$ cat config.mk
export PLATFORM = asap7
export DESIGN_NAME = ahb_spi_flash_seq
export DESIGN_NICKNAME = d
export VERILOG_FILES = /design/src/rtl/ahb_spi_flash_pkg.sv /design/src/rtl/ahb_idle_edge_det.sv /design/src/rtl/ahb_spi_flash_seq.sv
export SDC_FILE = /design/constraint.sdc
export NUM_CORES = 1
export LEC_CHECK = 0
export BUFFER_PORTS_ARGS = -buffer_cell BUFx2_ASAP7_75t_R
export CAP_MARGIN = 20
export CELL_PAD_IN_SITES_DETAIL_PLACEMENT = 0
export CELL_PAD_IN_SITES_GLOBAL_PLACEMENT = 1
export CORE_MARGIN = 2
export CORE_UTILIZATION = 49
export CORNER = BC
export DETAILED_ROUTE_END_ITERATION = 16
export PLACE_DENSITY = 0.94
export SLEW_MARGIN = 30
export SYNTH_ARGS = -nofsm -noshare
export SYNTH_HDL_FRONTEND = slang
export SYNTH_SLANG_ARGS = --single-unit
export TNS_END_PERCENT = 20
$ cat constraint.sdc
# times in ps, capacitances in fF
create_clock -name i_clk -period 685 [get_ports i_clk]
set_input_delay 34.25 -clock i_clk [delete_from_list [all_inputs] [get_ports i_clk]]
set_output_delay 34.25 -clock i_clk [all_outputs]
set_load 2 [all_outputs]
$ cat src/rtl/ahb_spi_flash_pkg.sv
// Shared codes for the SPI-flash command sequencer: request op codes,
// AHB driver order codes and the sequencer state encoding.
package ahb_spi_flash_pkg;

   localparam logic [1:0] OP_RD    = 2'd0;
   localparam logic [1:0] OP_ER_WR = 2'd1;
   localparam logic [1:0] OP_ER    = 2'd2;
   localparam logic [1:0] OP_WR    = 2'd3;

   localparam logic [1:0] ORD_ER = 2'd0;
   localparam logic [1:0] ORD_WR = 2'd1;
   localparam logic [1:0] ORD_RD = 2'd2;

   localparam logic [3:0] ST_IDLE     = 4'd0;
   localparam logic [3:0] ST_WAIT_ON  = 4'd1;
   localparam logic [3:0] ST_ER_ISSUE = 4'd2;
   localparam logic [3:0] ST_ER_WAIT  = 4'd3;
   localparam logic [3:0] ST_WR_ISSUE = 4'd4;
   localparam logic [3:0] ST_WR_WAIT  = 4'd5;
   localparam logic [3:0] ST_RD_ISSUE = 4'd6;
   localparam logic [3:0] ST_RD_WAIT  = 4'd7;
   localparam logic [3:0] ST_DONE     = 4'd8;

endpackage

$ cat src/rtl/ahb_idle_edge_det.sv
// Registers the AHB driver idle level through two flops and flags the
// cycle on which the registered level rises from 0 to 1.
module ahb_idle_edge_det
   import ahb_spi_flash_pkg::*;
(
   input  logic clk,
   input  logic rst_n,
   input  logic idle,
   output logic rise
);

   logic [1:0] sync;
   logic       last;

   // Two-flop register of the idle level plus one history flop for the edge
   always_ff @(posedge clk or negedge rst_n) begin
      if (!rst_n) begin
         sync <= 2'b00;
         last <= 1'b0;
      end else begin
         sync <= {sync[0], idle};
         last <= sync[1];
      end
   end

   assign rise = sync[1] & ~last;

endmodule

$ cat src/rtl/ahb_spi_flash_seq.sv
// SPI-flash command sequencer: accepts one read / erase+write / erase /
// write request and breaks it into aligned erase, page-bounded program and
// size-capped read commands for the AHB flash command driver, one at a time.
// Optional build macro AHB_SPI_FLASH_SEQ_TIMEOUT_EN adds a per-command
// timeout that aborts the request and raises o_err.
module ahb_spi_flash_seq #(
   parameter int ADDR_W      = 32,
   parameter int LEN_W       = 32,
   parameter int ERASE_SIZE  = 65536,
   parameter int PAGE_SIZE   = 256,
   parameter int RD_CHUNK    = 4096,
   parameter int TIMEOUT_CYC = 2**24
) (
   input  logic              i_clk,
   input  logic              i_rst_n,
   input  logic              i_req_valid,
   output logic              o_req_ready,
   input  logic [1:0]        i_req_op,
   input  logic [ADDR_W-1:0] i_req_addr,
   input  logic [LEN_W-1:0]  i_req_len,
   output logic              o_busy,
   output logic              o_done,
   output logic              o_err,
   input  logic              i_flash_on,
   output logic              o_ahb_en,
   output logic [1:0]        o_ahb_order,
   output logic [ADDR_W-1:0] o_ahb_addrs,
   output logic [LEN_W-1:0]  o_ahb_lens,
   input  logic              i_ahb_idle
);

   import ahb_spi_flash_pkg::*;

   localparam logic [ADDR_W-1:0] ER_MASK   = ~ADDR_W'(ERASE_SIZE - 1);
   localparam logic [ADDR_W-1:0] ER_STEP   = ADDR_W'(ERASE_SIZE);
   localparam logic [ADDR_W-1:0] PAGE_MASK = ADDR_W'(PAGE_SIZE - 1);
   localparam logic [LEN_W-1:0]  PAGE_LEN  = LEN_W'(PAGE_SIZE);
   localparam logic [LEN_W-1:0]  RD_LEN    = LEN_W'(RD_CHUNK);
   localparam logic [LEN_W-1:0]  ER_LEN    = LEN_W'(ERASE_SIZE);

   logic [3:0]        state;
   logic [1:0]        op_q;
   logic [ADDR_W-1:0] cur_addr;
   logic [ADDR_W-1:0] er_addr;
   logic [ADDR_W-1:0] er_last;
   logic [LEN_W-1:0]  remaining;
   logic              er_pending;

   logic              cmd_en;
   logic [1:0]        cmd_order;
   logic [ADDR_W-1:0] cmd_addr;
   logic [LEN_W-1:0]  cmd_len;

   logic              idle_rise;
   logic              accept;
   logic              in_wait;
   logic              cmd_done;
   logic              advance;
   logic              park;
   logic              has_data;
   logic              launch;
   logic              timeout_fire;
   logic [LEN_W-1:0]  page_room;
   logic [LEN_W-1:0]  wr_chunk;
   logic [LEN_W-1:0]  rd_chunk;
   logic [LEN_W-1:0]  data_chunk;

   ahb_idle_edge_det u_idle_edge (
      .clk   (i_clk),
      .rst_n (i_rst_n),
      .idle  (i_ahb_idle),
      .rise  (idle_rise)
   );

   assign accept = (state == ST_IDLE) && i_req_valid;

   // Decide whether the next command may go out and size the next data chunk
   always_comb begin
      in_wait    = (state == ST_ER_WAIT) || (state == ST_WR_WAIT) || (state == ST_RD_WAIT);
      cmd_done   = in_wait && idle_rise;
      advance    = ((state == ST_WAIT_ON) || cmd_done) && i_flash_on;
      park       = cmd_done && !i_flash_on;
      has_data   = (op_q != OP_ER) && (remaining != '0);
      launch     = advance && (er_pending || has_data);
      page_room  = PAGE_LEN - LEN_W'(cur_addr & PAGE_MASK);
      wr_chunk   = (remaining < page_room) ? remaining : page_room;
      rd_chunk   = (remaining < RD_LEN) ? remaining : RD_LEN;
      data_chunk = (op_q == OP_RD) ? rd_chunk : wr_chunk;
   end

`ifdef AHB_SPI_FLASH_SEQ_TIMEOUT_EN
   localparam int TO_W = $clog2(TIMEOUT_CYC) + 1;

   logic [TO_W-1:0] to_cnt;
   logic            err;

   assign timeout_fire = ((state == ST_WAIT_ON) || in_wait) && !advance && !park &&
                         (to_cnt == TO_W'(TIMEOUT_CYC - 1));
   assign o_err = err;

   // Per-command age counter, restarted on every strobe, park and in IDLE;
   // it runs through the strobe cycle so an abort lands TIMEOUT_CYC after it
   always_ff @(posedge i_clk or negedge i_rst_n) begin
      if (!i_rst_n) begin
         to_cnt <= '0;
      end else if ((state == ST_IDLE) || launch || park) begin
         to_cnt <= '0;
      end else begin
         to_cnt <= to_cnt + 1'b1;
      end
   end

   // Sticky abort flag, cleared when the next request is taken
   always_ff @(posedge i_clk or negedge i_rst_n) begin
      if (!i_rst_n) begin
         err <= 1'b0;
      end else if (accept) begin
         err <= 1'b0;
      end else if (timeout_fire) begin
         err <= 1'b1;
      end
   end
`else
   assign timeout_fire = 1'b0;
   assign o_err        = 1'b0;
`endif

   // Main sequencer: request capture, command launch and progress tracking
   always_ff @(posedge i_clk or negedge i_rst_n) begin
      if (!i_rst_n) begin
         state      <= ST_IDLE;
         op_q       <= OP_RD;
         cur_addr   <= '0;
         er_addr    <= '0;
         er_last    <= '0;
         remaining  <= '0;
         er_pending <= 1'b0;
         cmd_en     <= 1'b0;
         cmd_order  <= ORD_ER;
         cmd_addr   <= '0;
         cmd_len    <= '0;
      end else begin
         cmd_en <= 1'b0;
         if (advance) begin
            if (er_pending) begin
               cmd_en     <= 1'b1;
               cmd_order  <= ORD_ER;
               cmd_addr   <= er_addr;
               cmd_len    <= ER_LEN;
               er_addr    <= er_addr + ER_STEP;
               er_pending <= (er_addr != er_last);
               state      <= ST_ER_ISSUE;
            end else if (has_data) begin
               cmd_en    <= 1'b1;
               cmd_order <= (op_q == OP_RD) ? ORD_RD : ORD_WR;
               cmd_addr  <= cur_addr;
               cmd_len   <= data_chunk;
               cur_addr  <= cur_addr + ADDR_W'(data_chunk);
               remaining <= remaining - data_chunk;
               state     <= (op_q == OP_RD) ? ST_RD_ISSUE : ST_WR_ISSUE;
            end else begin
               state <= ST_DONE;
            end
         end else if (park) begin
            state <= ST_WAIT_ON;
         end else if (timeout_fire) begin
            state <= ST_DONE;
         end else begin
            case (state)
               ST_IDLE: begin
                  if (accept) begin
                     op_q       <= i_req_op;
                     cur_addr   <= i_req_addr;
                     remaining  <= i_req_len;
                     er_addr    <= i_req_addr & ER_MASK;
                     er_last    <= (i_req_addr + ADDR_W'(i_req_len) - ADDR_W'(1)) & ER_MASK;
                     er_pending <= (i_req_op == OP_ER_WR) || (i_req_op == OP_ER);
                     state      <= (i_req_len == '0) ? ST_DONE : ST_WAIT_ON;
                  end
               end
               ST_ER_ISSUE: state <= ST_ER_WAIT;
               ST_WR_ISSUE: state <= ST_WR_WAIT;
               ST_RD_ISSUE: state <= ST_RD_WAIT;
               ST_DONE:     state <= ST_IDLE;
               default:     state <= state;
            endcase
         end
      end
   end

   assign o_req_ready = (state == ST_IDLE);
   assign o_busy      = (state != ST_IDLE);
   assign o_done      = (state == ST_DONE);
   assign o_ahb_en    = cmd_en;
   assign o_ahb_order = cmd_order;
   assign o_ahb_addrs = cmd_addr;
   assign o_ahb_lens  = cmd_len;

endmodule
After elaboration in Yosys (flattened, before gate mapping)
Index checks and enable logic that the tools add are counted.

Input bits: 71. Register bits: 189.

$lt $le $gt $ge: 2. Add/subtract/negate cells: 6. Bitwise logic cells: 4. Muxes and demuxes: 43. Reduce and logical (&&, ||, !) cells: 25. Equality and inequality tests: 17.

Operator list (count): $mux 32 (24); $add 32x32->32 (2); $add 32x17->32 const B (1); $logic_not 32->1 (1); $lt 32x13->1 const B (1); $lt 32x32->1 (1); $ne 32x32->1 (1); $reduce_bool 32->1 (1); $sub 32x1->32 const B (1); $sub 32x32->32 (1); $mux 4 (6); $pmux 4 s5 (1); $eq 4x3->1 const B (4); $sub 9x8->10 const A (1); $eq 4x2->1 const B (2); $mux 1 (8); $mux 2 (4); $ne 2x2->1 const B (4); $reduce_and 4->1 (2); $reduce_bool 7->1 (1); $reduce_bool 2->1 (3); $logic_and 1x1->1 (5); $reduce_and 5->1 (1); $eq 4x1->1 const B (1); 14 further kinds (20).

Depth between registers and ports, before layout
Gate-level depths: netlist of the first run.

Depth after elaboration: 8. Mapped depth: 21. Depth with buffers taken out: 18.

Hierarchy
A second synthesis of the first run with hierarchy kept.

Cells, all modules: 1487. Area total of the unflattened synthesis: 194.351 um^2.

By module, submodules not included: ahb_spi_flash_seq (cells an instance 1480, sequential area each 57.620 um^2, times used 1, area an instance 192.908 um^2); ahb_idle_edge_det (cells an instance 7, sequential area each 1.137 um^2, times used 1, area an instance 1.443 um^2).

Worst setup path before layout of the first run
Ideal clock, no wire load.

Path kind: register to register. Start: register cur_addr[0]. End: register cur_addr[26]. Cell stages (with the launch flop): 22. Setup time: 14.9 ps. Path buffers: 3. Slack: 174.5 ps. Data arrival time: 495.6 ps. Cells stage by stage: DFFASRHQNx1 BUFx3 NAND2x1 XNOR2x2 OA22x2 AO222x2 AO21x1 BUFx6f AO32x1 BUFx2 AOI21x1 INVx1 FAx1 AND4x1 AO221x1 AO211x2 AO32x1 OA31x2 OA21x2 MAJx2 OR5x1 AND4x1.

Longest elaborated chain between the ends: 8.

Ends and longest elaborated chain: from (decl) (line ahb_spi_flash_seq.sv:43) `logic [ADDR_W-1:0] cur_addr;`; from (signal assigned) (line ahb_spi_flash_seq.sv:158) `cur_addr <= cur_addr + ADDR_W'(data_chunk);`; from (signal assigned) (line ahb_spi_flash_seq.sv:173) `cur_addr <= i_req_addr;`; $sub 9x8->10 (line ahb_spi_flash_seq.sv:85) `page_room = PAGE_LEN - LEN_W'(cur_addr & PAGE_MASK);`; $lt 32x32->1 (line ahb_spi_flash_seq.sv:86) `wr_chunk = (remaining < page_room) ? remaining : page_room;`; $mux 32 (line ahb_spi_flash_seq.sv:86); $mux 32 (line ahb_spi_flash_seq.sv:88) `data_chunk = (op_q == OP_RD) ? rd_chunk : wr_chunk;`; $add 32x32->32 * (line ahb_spi_flash_seq.sv:158); $mux 32 * (line ahb_spi_flash_seq.sv:153) `end else if (has_data) begin`; $mux 32 * (line ahb_spi_flash_seq.sv:145) `if (er_pending) begin`; $mux 32 * (line ahb_spi_flash_seq.sv:144) `if (advance) begin`.

Every way passes the cells marked *; elsewhere a longest branch is shown, timed or not. The select of a mux whose other input is x is not followed. A chain may end at the register's enable or synchronous reset.

Final worst setup path of the first run
Start: register cur_addr[2]. End: register cur_addr[26].

The elaborated chain is that of the path after synthesis.

==> metrics.txt, run 1 <==
# TYPE chip_impl_metric gauge
chip_impl_metric{name="power.static_leakage",unit="uW"} 0.1442
chip_impl_metric{name="whs",unit="ps"} 1.319
chip_impl_metric{name="synth-xor-area-share",unit=""} 0.09728
chip_impl_metric{name="grt_max_degree",unit=""} 112
chip_impl_metric{name="synth-adder-area-share",unit=""} 0.01077
chip_impl_metric{name="vdd.ir_drop.worst",unit="mV"} 1.662
chip_impl_metric{name="place.port_buffers",unit=""} 122
chip_impl_metric{name="worst_clock_skew",unit="ps"} 5.878
chip_impl_metric{name="synth_to_layout_area_growth",unit="%"} 10.77
chip_impl_metric{name="period_minus_slack",unit="ps"} 601.3
chip_impl_metric{name="core.rowCount",unit=""} 73
chip_impl_info{name="cts_tree",value="built"} 1
chip_impl_info{name="synth_largest_area_cell",value="DFFASRHQNx1"} 1
chip_impl_metric{name="route.detailed.vias_per_inst",unit=""} 8.059
chip_impl_info{name="synth.most_common_cell",value="DFFASRHQNx1"} 1
chip_impl_metric{name="mean_instance_size_in_the_synthesized_netlist",unit="um^2"} 0.1297
chip_impl_metric{name="report.final.setup_viol",unit=""} 0
chip_impl_metric{name="post_route_cells_drive_above_1_share",unit=""} 0.3540
chip_impl_metric{name="power.sequential.fraction",unit=""} 0.349
chip_impl_metric{name="data_required_time_at_the_worst_endpoint",unit="ps"} 733
chip_impl_metric{name="weighted_congestion_reported_at_the_end_of_routability_driven_placement",unit=""} 0.5737
chip_impl_metric{name="total_switching_power",unit="uW"} 224.5
chip_impl_metric{name="route.final.wire_length",unit="mm"} 4.843
chip_impl_metric{name="sequential_cell_area",unit="um^2"} 58.76
chip_impl_metric{name="synth-simple-area-share",unit=""} 0.2115
chip_impl_metric{name="floorplan.die.width",unit="um"} 24.02
chip_impl_metric{name="final_worst_setup_slack",unit="ps"} 83.68
chip_impl_metric{name="post-route-cell-area",unit="um^2"} 217.5
chip_impl_metric{name="synth_compound_area_frac",unit=""} 0.3020
chip_impl_metric{name="vias_in_the_first_global_route",unit=""} 13470
chip_impl_metric{name="setup_fix_bufs_post_cts",unit=""} 0
chip_impl_metric{name="boundaryPins",unit=""} 142
chip_impl_metric{name="synthArstFlopShare",unit=""} 1.000
chip_impl_metric{name="synth.yosys.warnings",unit=""} 1
chip_impl_metric{name="internal-power",unit="uW"} 526.5
chip_impl_info{name="critPathLaunchType",value="register"} 1
chip_impl_metric{name="initial_standard_cell_utilization_of_the_core",unit=""} 0.4999
chip_impl_metric{name="syn-instance-count",unit=""} 1514
chip_impl_metric{name="multi_input_comb_area",unit="um^2"} 122.2
chip_impl_metric{name="grt_usage",unit=""} 0.09863
chip_impl_metric{name="power.total",unit="uW"} 751.2
chip_impl_metric{name="clock_power_share",unit=""} 0.445
chip_impl_metric{name="placedInstanceArea",unit="um^2"} 208.1
chip_impl_metric{name="route.antenna.remaining_nets",unit=""} 0
chip_impl_info{name="worst_min_delay_path_class",value="input port to register"} 1
chip_impl_info{name="criticalPathCategory",value="register to register"} 1
chip_impl_metric{name="report.final.slew_viol_count",unit=""} 0
chip_impl_metric{name="synth_seq_area_share",unit=""} 0.2993
chip_impl_metric{name="num_antenna_cells",unit=""} 0
chip_impl_metric{name="place.detailed.hpwl",unit="mm"} 3.690
chip_impl_info{name="status",value="finished clean"} 1
chip_impl_metric{name="worst_ep_arrival_time",unit="ps"} 650
chip_impl_metric{name="hold_viol_final",unit=""} 0
chip_impl_info{name="clock_root_buffer",value="BUFx4"} 1
chip_impl_metric{name="cts.path.max_buffers",unit=""} 2
chip_impl_metric{name="maxcap_viol_count",unit=""} 0
chip_impl_metric{name="ys_types",unit=""} 46
chip_impl_metric{name="fin_nets",unit=""} 1817
chip_impl_metric{name="num_vias",unit=""} 15340
chip_impl_metric{name="pwr-share-comb",unit=""} 0.205
chip_impl_metric{name="power_density",unit="nW/um^2"} 3454
chip_impl_info{name="netlist_top_cells_count",value="DFFASRHQNx1 (155), AO21x1 (152), INVx1 (129)"} 1
chip_impl_metric{name="flops_latches_synth",unit=""} 155
chip_impl_metric{name="coreArea",unit="um^2"} 392.7
chip_impl_metric{name="drtIter0Drc",unit=""} 451
chip_impl_metric{name="p_sw_frac",unit=""} 0.2989
chip_impl_metric{name="cts_buffers",unit=""} 17
chip_impl_metric{name="drc",unit=""} 0
chip_impl_metric{name="chipHeight",unit="um"} 24.02
chip_impl_metric{name="slew_headroom",unit=""} 0.3399
chip_impl_info{name="postSynth.topFlopCell",value="DFFASRHQNx1"} 1
chip_impl_metric{name="r2r_slack",unit="ps"} 84
chip_impl_metric{name="filler_cell_count_in_the_final_layout",unit=""} 2109
chip_impl_metric{name="routed_wire_length_per_instance",unit="um"} 2.545
chip_impl_metric{name="synth_largest_type_area_fraction",unit=""} 0.2993
chip_impl_metric{name="layout_worst_path_cycle_share",unit=""} 0.8778
chip_impl_metric{name="overflow",unit=""} 0
chip_impl_metric{name="clock_insertion_delay_at_the_later_pin_of_the_skew_report",unit="ps"} 66
chip_impl_metric{name="path_max_fanout",unit=""} 16
chip_impl_info{name="rsz0062_at_grt",value="false"} 1
chip_impl_metric{name="die_area",unit="um^2"} 576.8
chip_impl_metric{name="max_freq",unit="GHz"} 1.663
chip_impl_metric{name="clk_transition_reported_paths",unit="ps"} 16
chip_impl_metric{name="tightest_slew",unit="ps"} 211.2
chip_impl_metric{name="cts_max_level",unit=""} 4
chip_impl_metric{name="clock_sink_count",unit=""} 155
chip_impl_metric{name="post-place-ws",unit="ps"} 96.95
chip_impl_info{name="dominant_combinational_cell_family_by_area_after_synthesis",value="compound AO/OA/AOI/OAI gates"} 1
chip_impl_metric{name="drt-pass1-iter-count",unit=""} 4
chip_impl_info{name="synthTopCellsByArea",value="DFFASRHQNx1 (30%), AO21x1 (6.8%), XNOR2x2 (5.8%), BUFx2 (4.6%), OA21x2 (4.3%)"} 1
chip_impl_info{name="endpoint_kind",value="register"} 1
chip_impl_metric{name="wire_length_of_the_first_global_routing_pass",unit="mm"} 7.465
chip_impl_metric{name="synth.cell_area",unit="um^2"} 196.3
chip_impl_metric{name="setup_tns",unit="ps"} 0
-- worst max-delay path: stages, from the launching register on --
cell         delay (ps)
DFFASRHQNx1          75
AND5x2               44
AND2x4               19
XNOR2x1              22
AO222x2              34
AO21x1               49
AO32x1               48
AOI21x1              22
INVx1                23
FAx1                 36
AND4x1               27
AO221x1              18
AO211x2              19
AO32x1               23
OA31x2               27
OA21x2               19
MAJx2                28
OR5x1                21
AND4x1               21
-- flip-flops by register name, indices dropped and copies added (netlist names), 2 cells and up --
register / cells
remaining: 32
cur_addr: 32
op_q: 2
state: 4
o_ahb_addrs: 32
er_last: 16
o_ahb_lens: 14
u_idle_edge.sync: 2
er_addr: 16
o_ahb_order: 2
-- stage by stage --
stage,instances,util
after floorplan,1686,-
after global placement,1829,0.5295
after detailed placement,1830,0.5299
after CTS,1901,0.5527
after global routing,1903,0.5537
final,1903,0.5537
-- layout by cell type, fill, tap and decap left out, types with 42 or more instances in the layout --
cell type    count
NAND2x1         71
XOR2x2          47
OAI21x1         44
OR3x1           57
AND2x2          81
AO21x1         150
OR2x2           58
NOR2x1          49
BUFx2          163
DFFASRHQNx1    155
INVx1          129
XNOR2x2         71
TIEHIx1        155
AOI22x1         43
AND3x1          46
OAI22x1         42
OA21x2          83
-- final timing paths --
check | from | end | depth (start not counted)
max | cur_addr[2] | cur_addr[26] | 18
min | i_req_len[21] | remaining[21] | 4
max reg2reg | cur_addr[2] | cur_addr[26] | 18
min reg2reg | u_idle_edge.sync[0] | u_idle_edge.sync[1] | 1
max in group asynchronous | i_rst_n | er_last[29] | 6
min in group asynchronous | i_rst_n | cur_addr[1] | 4
-- area by class of cell --
cell class	count	share of cell area
flip-flops and latches	155	0.2702
multi-input cells	1097	0.5619
inverters	129	0.02595
well taps	146	0.01958
clock inverters	9	0.007978
clock buffers	23	0.02018
tie cells	174	0.03500
repair buffers	170	0.05920
-- what timing repair did --
item / in CTS / in global routing
hold endpoints to repair: 76 / 1
resized for setup: 0 / 0
hold buffers: 39 / 1
endpoints found under the setup margin: 0 / 0
-- kinds of logic after synthesis --
group,count (synthesis)
and+or+nand+nor,448
buffers and inverters,260
DFF,155
adders and majority gates,15
AOI/OAI and AO/OA,515
other,2
xor gates and xnor gates,119
-- routing by layer --
layer / routed length (um) / up-vias / global-route usage
M5: 137 / 0 / 0.02415
M3: 2252 / 1178 / 0.1868
M1: - / 5628 / -
M7: 0 / - / 0
M2: 1773 / 8418 / 0.2429
M6: 0 / 0 / 0
M4: 680 / 112 / 0.02836
-- power groups by stage --
stage | logic [uW] | registers, uW | clock network, uW
4_1_cts | 153 | 263 | 335
3_5_place_dp | 147 | 269 | 0
2_1_floorplan | 117 | 269 | 0
3_3_place_gp | 146 | 269 | 0
5_1_grt | 161 | 262 | 347
6_report | 154 | 262 | 335
No activity file was read; power rests on OpenSTA's default activity.
==> inputs of run 2 (changes only) <==
RECOVER_POWER = 50   (was default)
==> metrics.txt, run 2 (synthesized netlist as in run 1, its figures left out) <==
# TYPE chip_impl_metric gauge
chip_impl_metric{name="floorplan.die.width",unit="um"} 24.02
chip_impl_metric{name="maxcap_viol_count",unit=""} 0
chip_impl_metric{name="period_minus_slack",unit="ps"} 600.3
chip_impl_info{name="crit_family",value="compound AO/OA/AOI/OAI gates"} 1
chip_impl_metric{name="wire_length_of_the_first_global_routing_pass",unit="mm"} 7.465
chip_impl_metric{name="num_vias",unit=""} 15460
chip_impl_metric{name="placedInstanceArea",unit="um^2"} 208.1
chip_impl_metric{name="die_area",unit="um^2"} 576.8
chip_impl_metric{name="report.final.slew_viol_count",unit=""} 0
chip_impl_metric{name="route.antenna.remaining_nets",unit=""} 0
chip_impl_metric{name="r2r_slack",unit="ps"} 85
chip_impl_metric{name="m3_wirelength",unit="mm"} 2.258
chip_impl_metric{name="min_delay_path_depth",unit=""} 4
chip_impl_metric{name="overflow",unit=""} 0
chip_impl_metric{name="setup_tns",unit="ps"} 0
chip_impl_metric{name="whs",unit="ps"} 1.753
chip_impl_metric{name="crit_path_max_incr_delay",unit="ps"} 75
chip_impl_metric{name="num_antenna_cells",unit=""} 0
chip_impl_metric{name="post_route_cells_drive_above_1_share",unit=""} 0.3540
chip_impl_metric{name="drtIter0Drc",unit=""} 457
chip_impl_metric{name="clock_insertion_delay_at_the_later_pin_of_the_skew_report",unit="ps"} 66
chip_impl_metric{name="coreArea",unit="um^2"} 392.7
chip_impl_metric{name="fin_nets",unit=""} 1817
chip_impl_info{name="min_from",value="i_req_len[21]"} 1
chip_impl_metric{name="clk_transition_reported_paths",unit="ps"} 15
chip_impl_info{name="crit_path_cell_trace",value="AND5x2, AND2x4, XNOR2x1, AO222x2, AO21x1, AO32x1, AOI21x1, INVx1, FAx1, AND4x1, AO221x1, AO211x2, AO32x1, OA31x2, OA21x2, MAJx2, OR5x1, AND4x1"} 1
chip_impl_metric{name="core.rowCount",unit=""} 73
chip_impl_metric{name="m4_wirelength",unit="um"} 695
chip_impl_info{name="cts_tree",value="built"} 1
chip_impl_metric{name="cts.path.max_buffers",unit=""} 2
chip_impl_info{name="mostFrequentLayoutCell",value="BUFx2"} 1
chip_impl_metric{name="place.port_buffers",unit=""} 122
chip_impl_metric{name="m2Wirelength",unit="mm"} 1.758
chip_impl_info{name="critPathLaunchType",value="register"} 1
chip_impl_info{name="reg2reg_from",value="cur_addr[2]"} 1
chip_impl_metric{name="cts_max_level",unit=""} 4
chip_impl_info{name="status",value="finished clean"} 1
chip_impl_metric{name="power_density",unit="nW/um^2"} 3454
chip_impl_metric{name="cts_buffers",unit=""} 17
chip_impl_info{name="highest-signal-layer",value="M5"} 1
chip_impl_metric{name="post-route-cell-area",unit="um^2"} 217.1
chip_impl_metric{name="route.detailed.vias_per_inst",unit=""} 8.122
chip_impl_metric{name="worst_ep_arrival_time",unit="ps"} 649
chip_impl_metric{name="multi_input_comb_area",unit="um^2"} 122.2
chip_impl_metric{name="worst-path-buf-inv",unit=""} 1
chip_impl_info{name="criticalPathCategory",value="register to register"} 1
chip_impl_metric{name="grt_usage",unit=""} 0.09863
chip_impl_metric{name="sequential_cell_area",unit="um^2"} 58.76
chip_impl_metric{name="hold_viol_final",unit=""} 0
chip_impl_metric{name="routed_wire_length_per_instance",unit="um"} 2.548
chip_impl_metric{name="power.total",unit="uW"} 750.1
chip_impl_metric{name="timing.reg2reg.worst_path_depth",unit=""} 18
chip_impl_metric{name="boundaryPins",unit=""} 142
chip_impl_metric{name="layout_worst_path_cycle_share",unit=""} 0.8763
chip_impl_metric{name="report.final.setup_viol",unit=""} 0
chip_impl_metric{name="drt-pass1-iter-count",unit=""} 4
chip_impl_metric{name="synth_to_layout_area_growth",unit="%"} 10.60
chip_impl_metric{name="grt_max_degree",unit=""} 112
chip_impl_metric{name="tightest_slew",unit="ps"} 217.9
chip_impl_metric{name="slew_headroom",unit=""} 0.3191
chip_impl_metric{name="drc",unit=""} 0
chip_impl_metric{name="vias_in_the_first_global_route",unit=""} 13470
chip_impl_metric{name="vdd.ir_drop.worst",unit="mV"} 1.653
chip_impl_metric{name="max_freq",unit="GHz"} 1.666
chip_impl_metric{name="post-place-ws",unit="ps"} 96.95
chip_impl_metric{name="power.static_leakage",unit="uW"} 0.1438
chip_impl_metric{name="filler_cell_count_in_the_final_layout",unit=""} 2112
chip_impl_info{name="worst_hold_path.endpoint",value="remaining[21]"} 1
chip_impl_info{name="clock_root_buffer",value="BUFx4"} 1
chip_impl_metric{name="chipHeight",unit="um"} 24.02
chip_impl_info{name="crit_path_top_delay_cell",value="DFFASRHQNx1"} 1
chip_impl_metric{name="weighted_congestion_reported_at_the_end_of_routability_driven_placement",unit=""} 0.5737
chip_impl_info{name="mostFrequentLayoutCells",value="BUFx2 (166), DFFASRHQNx1 (155), TIEHIx1 (155)"} 1
chip_impl_metric{name="place.detailed.hpwl",unit="mm"} 3.690
chip_impl_metric{name="path_max_fanout",unit=""} 16
chip_impl_info{name="r2r-end",value="cur_addr[26]"} 1
chip_impl_info{name="worst_min_delay_path_class",value="input port to register"} 1
chip_impl_metric{name="data_required_time_at_the_worst_endpoint",unit="ps"} 734
chip_impl_metric{name="final_worst_setup_slack",unit="ps"} 84.72
chip_impl_metric{name="route.final.wire_length",unit="mm"} 4.849
chip_impl_metric{name="initial_standard_cell_utilization_of_the_core",unit=""} 0.4999
chip_impl_metric{name="clock_sink_count",unit=""} 155
chip_impl_info{name="rsz0062_at_grt",value="false"} 1
chip_impl_info{name="endpoint_kind",value="register"} 1
chip_impl_metric{name="worst_clock_skew",unit="ps"} 5.504
[run 2: cell count changes in the layout (fill, tap and decap cells not counted)]
cell	previous run	this run
BUFx6f	2	1
BUFx16f	1	0
BUFx2	163	166
BUFx3	6	5
[run 2: worst max-delay path by stage]
stage	startpoint	end	slack, ps	depth (start not counted)
floorplan	cur_addr[0]	cur_addr[26]	174	21
global placement	cur_addr[2]	cur_addr[26]	103	18
detailed placement	cur_addr[2]	cur_addr[26]	97	18
CTS	cur_addr[2]	cur_addr[26]	90	18
global route	cur_addr[2]	cur_addr[26]	66	18
finish	cur_addr[2]	cur_addr[26]	85	18
[run 2: final cells by class]
type / instances / area share
clock buffer: 23 / 0.02021
tap: 146 / 0.01961
sequential: 155 / 0.2706
clock inverter: 9 / 0.007990
multi-input combinational: 1097 / 0.5628
inverter: 129 / 0.02599
tie: 174 / 0.03505
timing repair buffer: 170 / 0.05775
[run 2: worst reg2reg max path: cells and delay by family (launching register included)]
kind | cells | stage delay [ps]
flops | 1 | 75
buf+inv | 1 | 24
simple gates | 5 | 137
fa+ha+maj | 2 | 65
compound gates | 9 | 263
xor+xnor | 1 | 22
[run 2: report_power, final]
part	internal [uW]	switching, uW	total [uW]
combinational	75.9	77.3	153
clock	188	146	334
sequential	263	0.180	263
[run 2: per-stage QoR]
step	util	cells
6_report	0.5529	1903
5_1_grt	0.5529	1903
4_1_cts	0.5527	1901
3_5_place_dp	0.5299	1830
3_3_place_gp	0.5295	1829
2_1_floorplan	-	1686
[run 2: repair_timing]
| item | in CTS | in global routing |
|---|---|---|
| gates resized for setup | 0 | 0 |
| setup buffers | 0 | 0 |
| hold buffers | 39 | 1 |
| endpoints found under the hold margin | 76 | 1 |
[run 2: per-layer routing]
layer / up-vias / GRT usage
M1: 5628 / -
M2: 8497 / 0.2429
M3: 1224 / 0.1868
M4: 108 / 0.02836
M5: 0 / 0.02415
M6: 0 / 0
M7: - / 0
==> inputs of run 3 (changes only) <==
CELL_PAD_IN_SITES_DETAIL_PLACEMENT = 1   (was 0)
CELL_PAD_IN_SITES_GLOBAL_PLACEMENT = 2   (was 1)
CORE_UTILIZATION = 40   (was 49)
PLACE_DENSITY = 0.87   (was 0.94)
==> metrics.txt, run 3 (synthesized netlist as in run 1, its figures left out) <==
# TYPE chip_impl_metric gauge
chip_impl_info{name="endpoint_kind",value="register"} 1
chip_impl_info{name="rsz0062_at_grt",value="false"} 1
chip_impl_metric{name="setup_tns",unit="ps"} 0
chip_impl_metric{name="clock_insertion_delay_at_the_later_pin_of_the_skew_report",unit="ps"} 63
chip_impl_metric{name="crit_path_max_incr_delay",unit="ps"} 75
chip_impl_metric{name="internal-power",unit="uW"} 601.4
chip_impl_metric{name="max_freq",unit="GHz"} 1.635
chip_impl_metric{name="tightest_slew",unit="ps"} 299.9
chip_impl_metric{name="m2Wirelength",unit="mm"} 2.228
chip_impl_metric{name="multi_input_comb_area",unit="um^2"} 122.2
chip_impl_info{name="cts_tree",value="built"} 1
chip_impl_metric{name="data_required_time_at_the_worst_endpoint",unit="ps"} 729
chip_impl_metric{name="num_vias",unit=""} 15530
chip_impl_metric{name="layout_worst_path_cycle_share",unit=""} 0.8926
chip_impl_metric{name="total_switching_power",unit="uW"} 246.1
chip_impl_metric{name="setup_fix_bufs_post_cts",unit=""} 0
chip_impl_metric{name="drc",unit=""} 0
chip_impl_metric{name="timing.reg2reg.worst_path_depth",unit=""} 18
chip_impl_info{name="crit_path_cell_trace",value="AND5x2, AND2x4, XNOR2x1, AO222x2, AO21x1, AO32x1, AOI21x1, INVx1, FAx1, AND4x1, AO221x1, AO211x2, AO32x1, OA31x2, OA21x2, MAJx2, OR5x1, AND4x1"} 1
chip_impl_metric{name="pwr-share-comb",unit=""} 0.180
chip_impl_metric{name="place.port_buffers",unit=""} 122
chip_impl_metric{name="grt_usage",unit=""} 0.09343
chip_impl_metric{name="power_density",unit="nW/um^2"} 3881
chip_impl_metric{name="placedInstanceArea",unit="um^2"} 209.2
chip_impl_metric{name="power.sequential.fraction",unit=""} 0.311
chip_impl_metric{name="report.final.slew_viol_count",unit=""} 0
chip_impl_metric{name="core.rowCount",unit=""} 81
chip_impl_metric{name="overflow",unit=""} 0
chip_impl_metric{name="coreArea",unit="um^2"} 483.0
chip_impl_metric{name="wire_length_of_the_first_global_routing_pass",unit="mm"} 8.114
chip_impl_metric{name="die_area",unit="um^2"} 684.0
chip_impl_metric{name="report.final.setup_viol",unit=""} 0
chip_impl_metric{name="route.antenna.remaining_nets",unit=""} 0
chip_impl_metric{name="postCtsHoldBufs",unit=""} 29
chip_impl_info{name="clock_root_buffer",value="BUFx8"} 1
chip_impl_metric{name="slew_headroom",unit=""} 0.06270
chip_impl_metric{name="maxcap_viol_count",unit=""} 0
chip_impl_metric{name="post-route-cell-area",unit="um^2"} 218.4
chip_impl_info{name="criticalPathCategory",value="register to register"} 1
chip_impl_metric{name="weighted_congestion_reported_at_the_end_of_routability_driven_placement",unit=""} 0.5846
chip_impl_info{name="status",value="finished clean"} 1
chip_impl_metric{name="vdd.ir_drop.worst",unit="mV"} 2.322
chip_impl_metric{name="grt_max_degree",unit=""} 79
chip_impl_info{name="min_from",value="i_req_len[19]"} 1
chip_impl_info{name="reg2reg_from",value="cur_addr[2]"} 1
chip_impl_metric{name="boundaryPins",unit=""} 142
chip_impl_metric{name="post_route_cells_drive_above_1_share",unit=""} 0.3503
chip_impl_metric{name="cts_max_level",unit=""} 4
chip_impl_metric{name="synth_to_layout_area_growth",unit="%"} 11.25
chip_impl_metric{name="cts.path.max_buffers",unit=""} 2
chip_impl_info{name="critPathLaunchType",value="register"} 1
chip_impl_metric{name="m4_wirelength",unit="um"} 526
chip_impl_metric{name="initial_standard_cell_utilization_of_the_core",unit=""} 0.4065
chip_impl_metric{name="period_minus_slack",unit="ps"} 611.4
chip_impl_metric{name="cts_buffers",unit=""} 17
chip_impl_metric{name="worst_ep_arrival_time",unit="ps"} 655
chip_impl_info{name="startpoint",value="cur_addr[2]"} 1
chip_impl_metric{name="routed_wire_length_per_instance",unit="um"} 2.834
chip_impl_info{name="worst_min_delay_path_class",value="input port to register"} 1
chip_impl_metric{name="r2r_slack",unit="ps"} 74
chip_impl_metric{name="route.detailed.vias_per_inst",unit=""} 8.136
chip_impl_metric{name="fin_nets",unit=""} 1807
chip_impl_metric{name="sequential_cell_area",unit="um^2"} 58.76
chip_impl_metric{name="vias_in_the_first_global_route",unit=""} 13950
chip_impl_metric{name="p_sw_frac",unit=""} 0.2903
chip_impl_metric{name="place.detailed.hpwl",unit="mm"} 4.117
chip_impl_metric{name="cts_repair_resize_count",unit=""} 0
chip_impl_metric{name="clock_sink_count",unit=""} 155
chip_impl_info{name="crit_path_top_delay_cell",value="DFFASRHQNx1"} 1
chip_impl_metric{name="floorplan.die.width",unit="um"} 26.15
chip_impl_info{name="mostFrequentLayoutCells",value="BUFx2 (156), DFFASRHQNx1 (155), TIEHIx1 (155)"} 1
chip_impl_metric{name="num_antenna_cells",unit=""} 0
chip_impl_metric{name="hold_viol_final",unit=""} 0
chip_impl_info{name="mostFrequentLayoutCell",value="BUFx2"} 1
chip_impl_metric{name="drtIter0Drc",unit=""} 449
chip_impl_metric{name="m3_wirelength",unit="mm"} 2.549
chip_impl_metric{name="path_max_fanout",unit=""} 16
chip_impl_metric{name="drt-pass1-iter-count",unit=""} 4
chip_impl_info{name="r2r-end",value="cur_addr[26]"} 1
chip_impl_metric{name="clk_transition_reported_paths",unit="ps"} 14
chip_impl_info{name="critical_path.endpoint",value="cur_addr[26]"} 1
chip_impl_metric{name="clock_power_share",unit=""} 0.509
chip_impl_metric{name="power.static_leakage",unit="uW"} 0.1453
chip_impl_metric{name="filler_cell_count_in_the_final_layout",unit=""} 3158
chip_impl_metric{name="route.final.wire_length",unit="mm"} 5.411
chip_impl_metric{name="chipHeight",unit="um"} 26.15
chip_impl_metric{name="worst_clock_skew",unit="ps"} 7.785
run 3: final cells by class:
type | count | area share
Multi-Input combinational cell | 1097 | 0.5595
Sequential cell | 155 | 0.2690
Timing Repair Buffer | 160 | 0.05407
Tie cell | 174 | 0.03484
Clock buffer | 22 | 0.02790
Inverter | 129 | 0.02583
Tap cell | 162 | 0.02163
Clock inverter | 10 | 0.007209
run 3: how the worst min path moves through the flow:
| stage | endpoint | slack, ps | cells past startpoint |
|---|---|---|---|
| 6_report | remaining[19] | 2 | 4 |
| 5_1_grt | remaining[19] | 2 | 4 |
| 4_1_cts | remaining[13] | 1 | 4 |
| 3_5_place_dp | u_idle_edge.sync[1] | 33 | 1 |
| 3_3_place_gp | u_idle_edge.sync[1] | 32 | 1 |
| 2_1_floorplan | cur_addr[0] | 17 | 0 |
run 3: worst max-delay path: cells and delay by family (launching register included):
kind,cells,cell delay [ps]
AO/OA/AOI/OAI,9,260
AND/OR/NAND/NOR,5,135
XOR/XNOR,1,23
buffers and inverters,1,22
adder cells (fa/ha/maj),2,67
flip-flops,1,75
run 3: per-layer routing:
metal  track usage  part of all wire  vias up
M7               0                 0        -
M6               0                 0        0
M5         0.01797             0.020        0
M4         0.02227             0.097       92
M3          0.1807              0.47      854
M2          0.2347              0.41     8976
M1               -                 -     5609
run 3: power by group through the flow:
stage / Sequential (uW) / Clock, uW / Combinational (uW)
after global placement: 269 / 0 / 147
after global routing: 264 / 444 / 160
final: 264 / 431 / 153
after detailed placement: 269 / 0 / 150
after floorplan: 269 / 0 / 117
after CTS: 263 / 434 / 154
run 3: metrics by stage:
stage / hold WS, ps / std cells / utilization / setup WS (ps) / total power, uW
global placement: 32.04 / 1845 / 0.4315 / 98.93 / 416.7
CTS: 0.9917 / 1909 / 0.4534 / 85.22 / 851.3
finish: 2.199 / 1909 / 0.4522 / 73.56 / 847.6
detailed placement: 32.66 / 1848 / 0.4332 / 91.11 / 419.3
global route: 1.639 / 1909 / 0.4522 / 63.36 / 867.7
floorplan: 17.35 / 1686 / - / 174.5 / 386.0
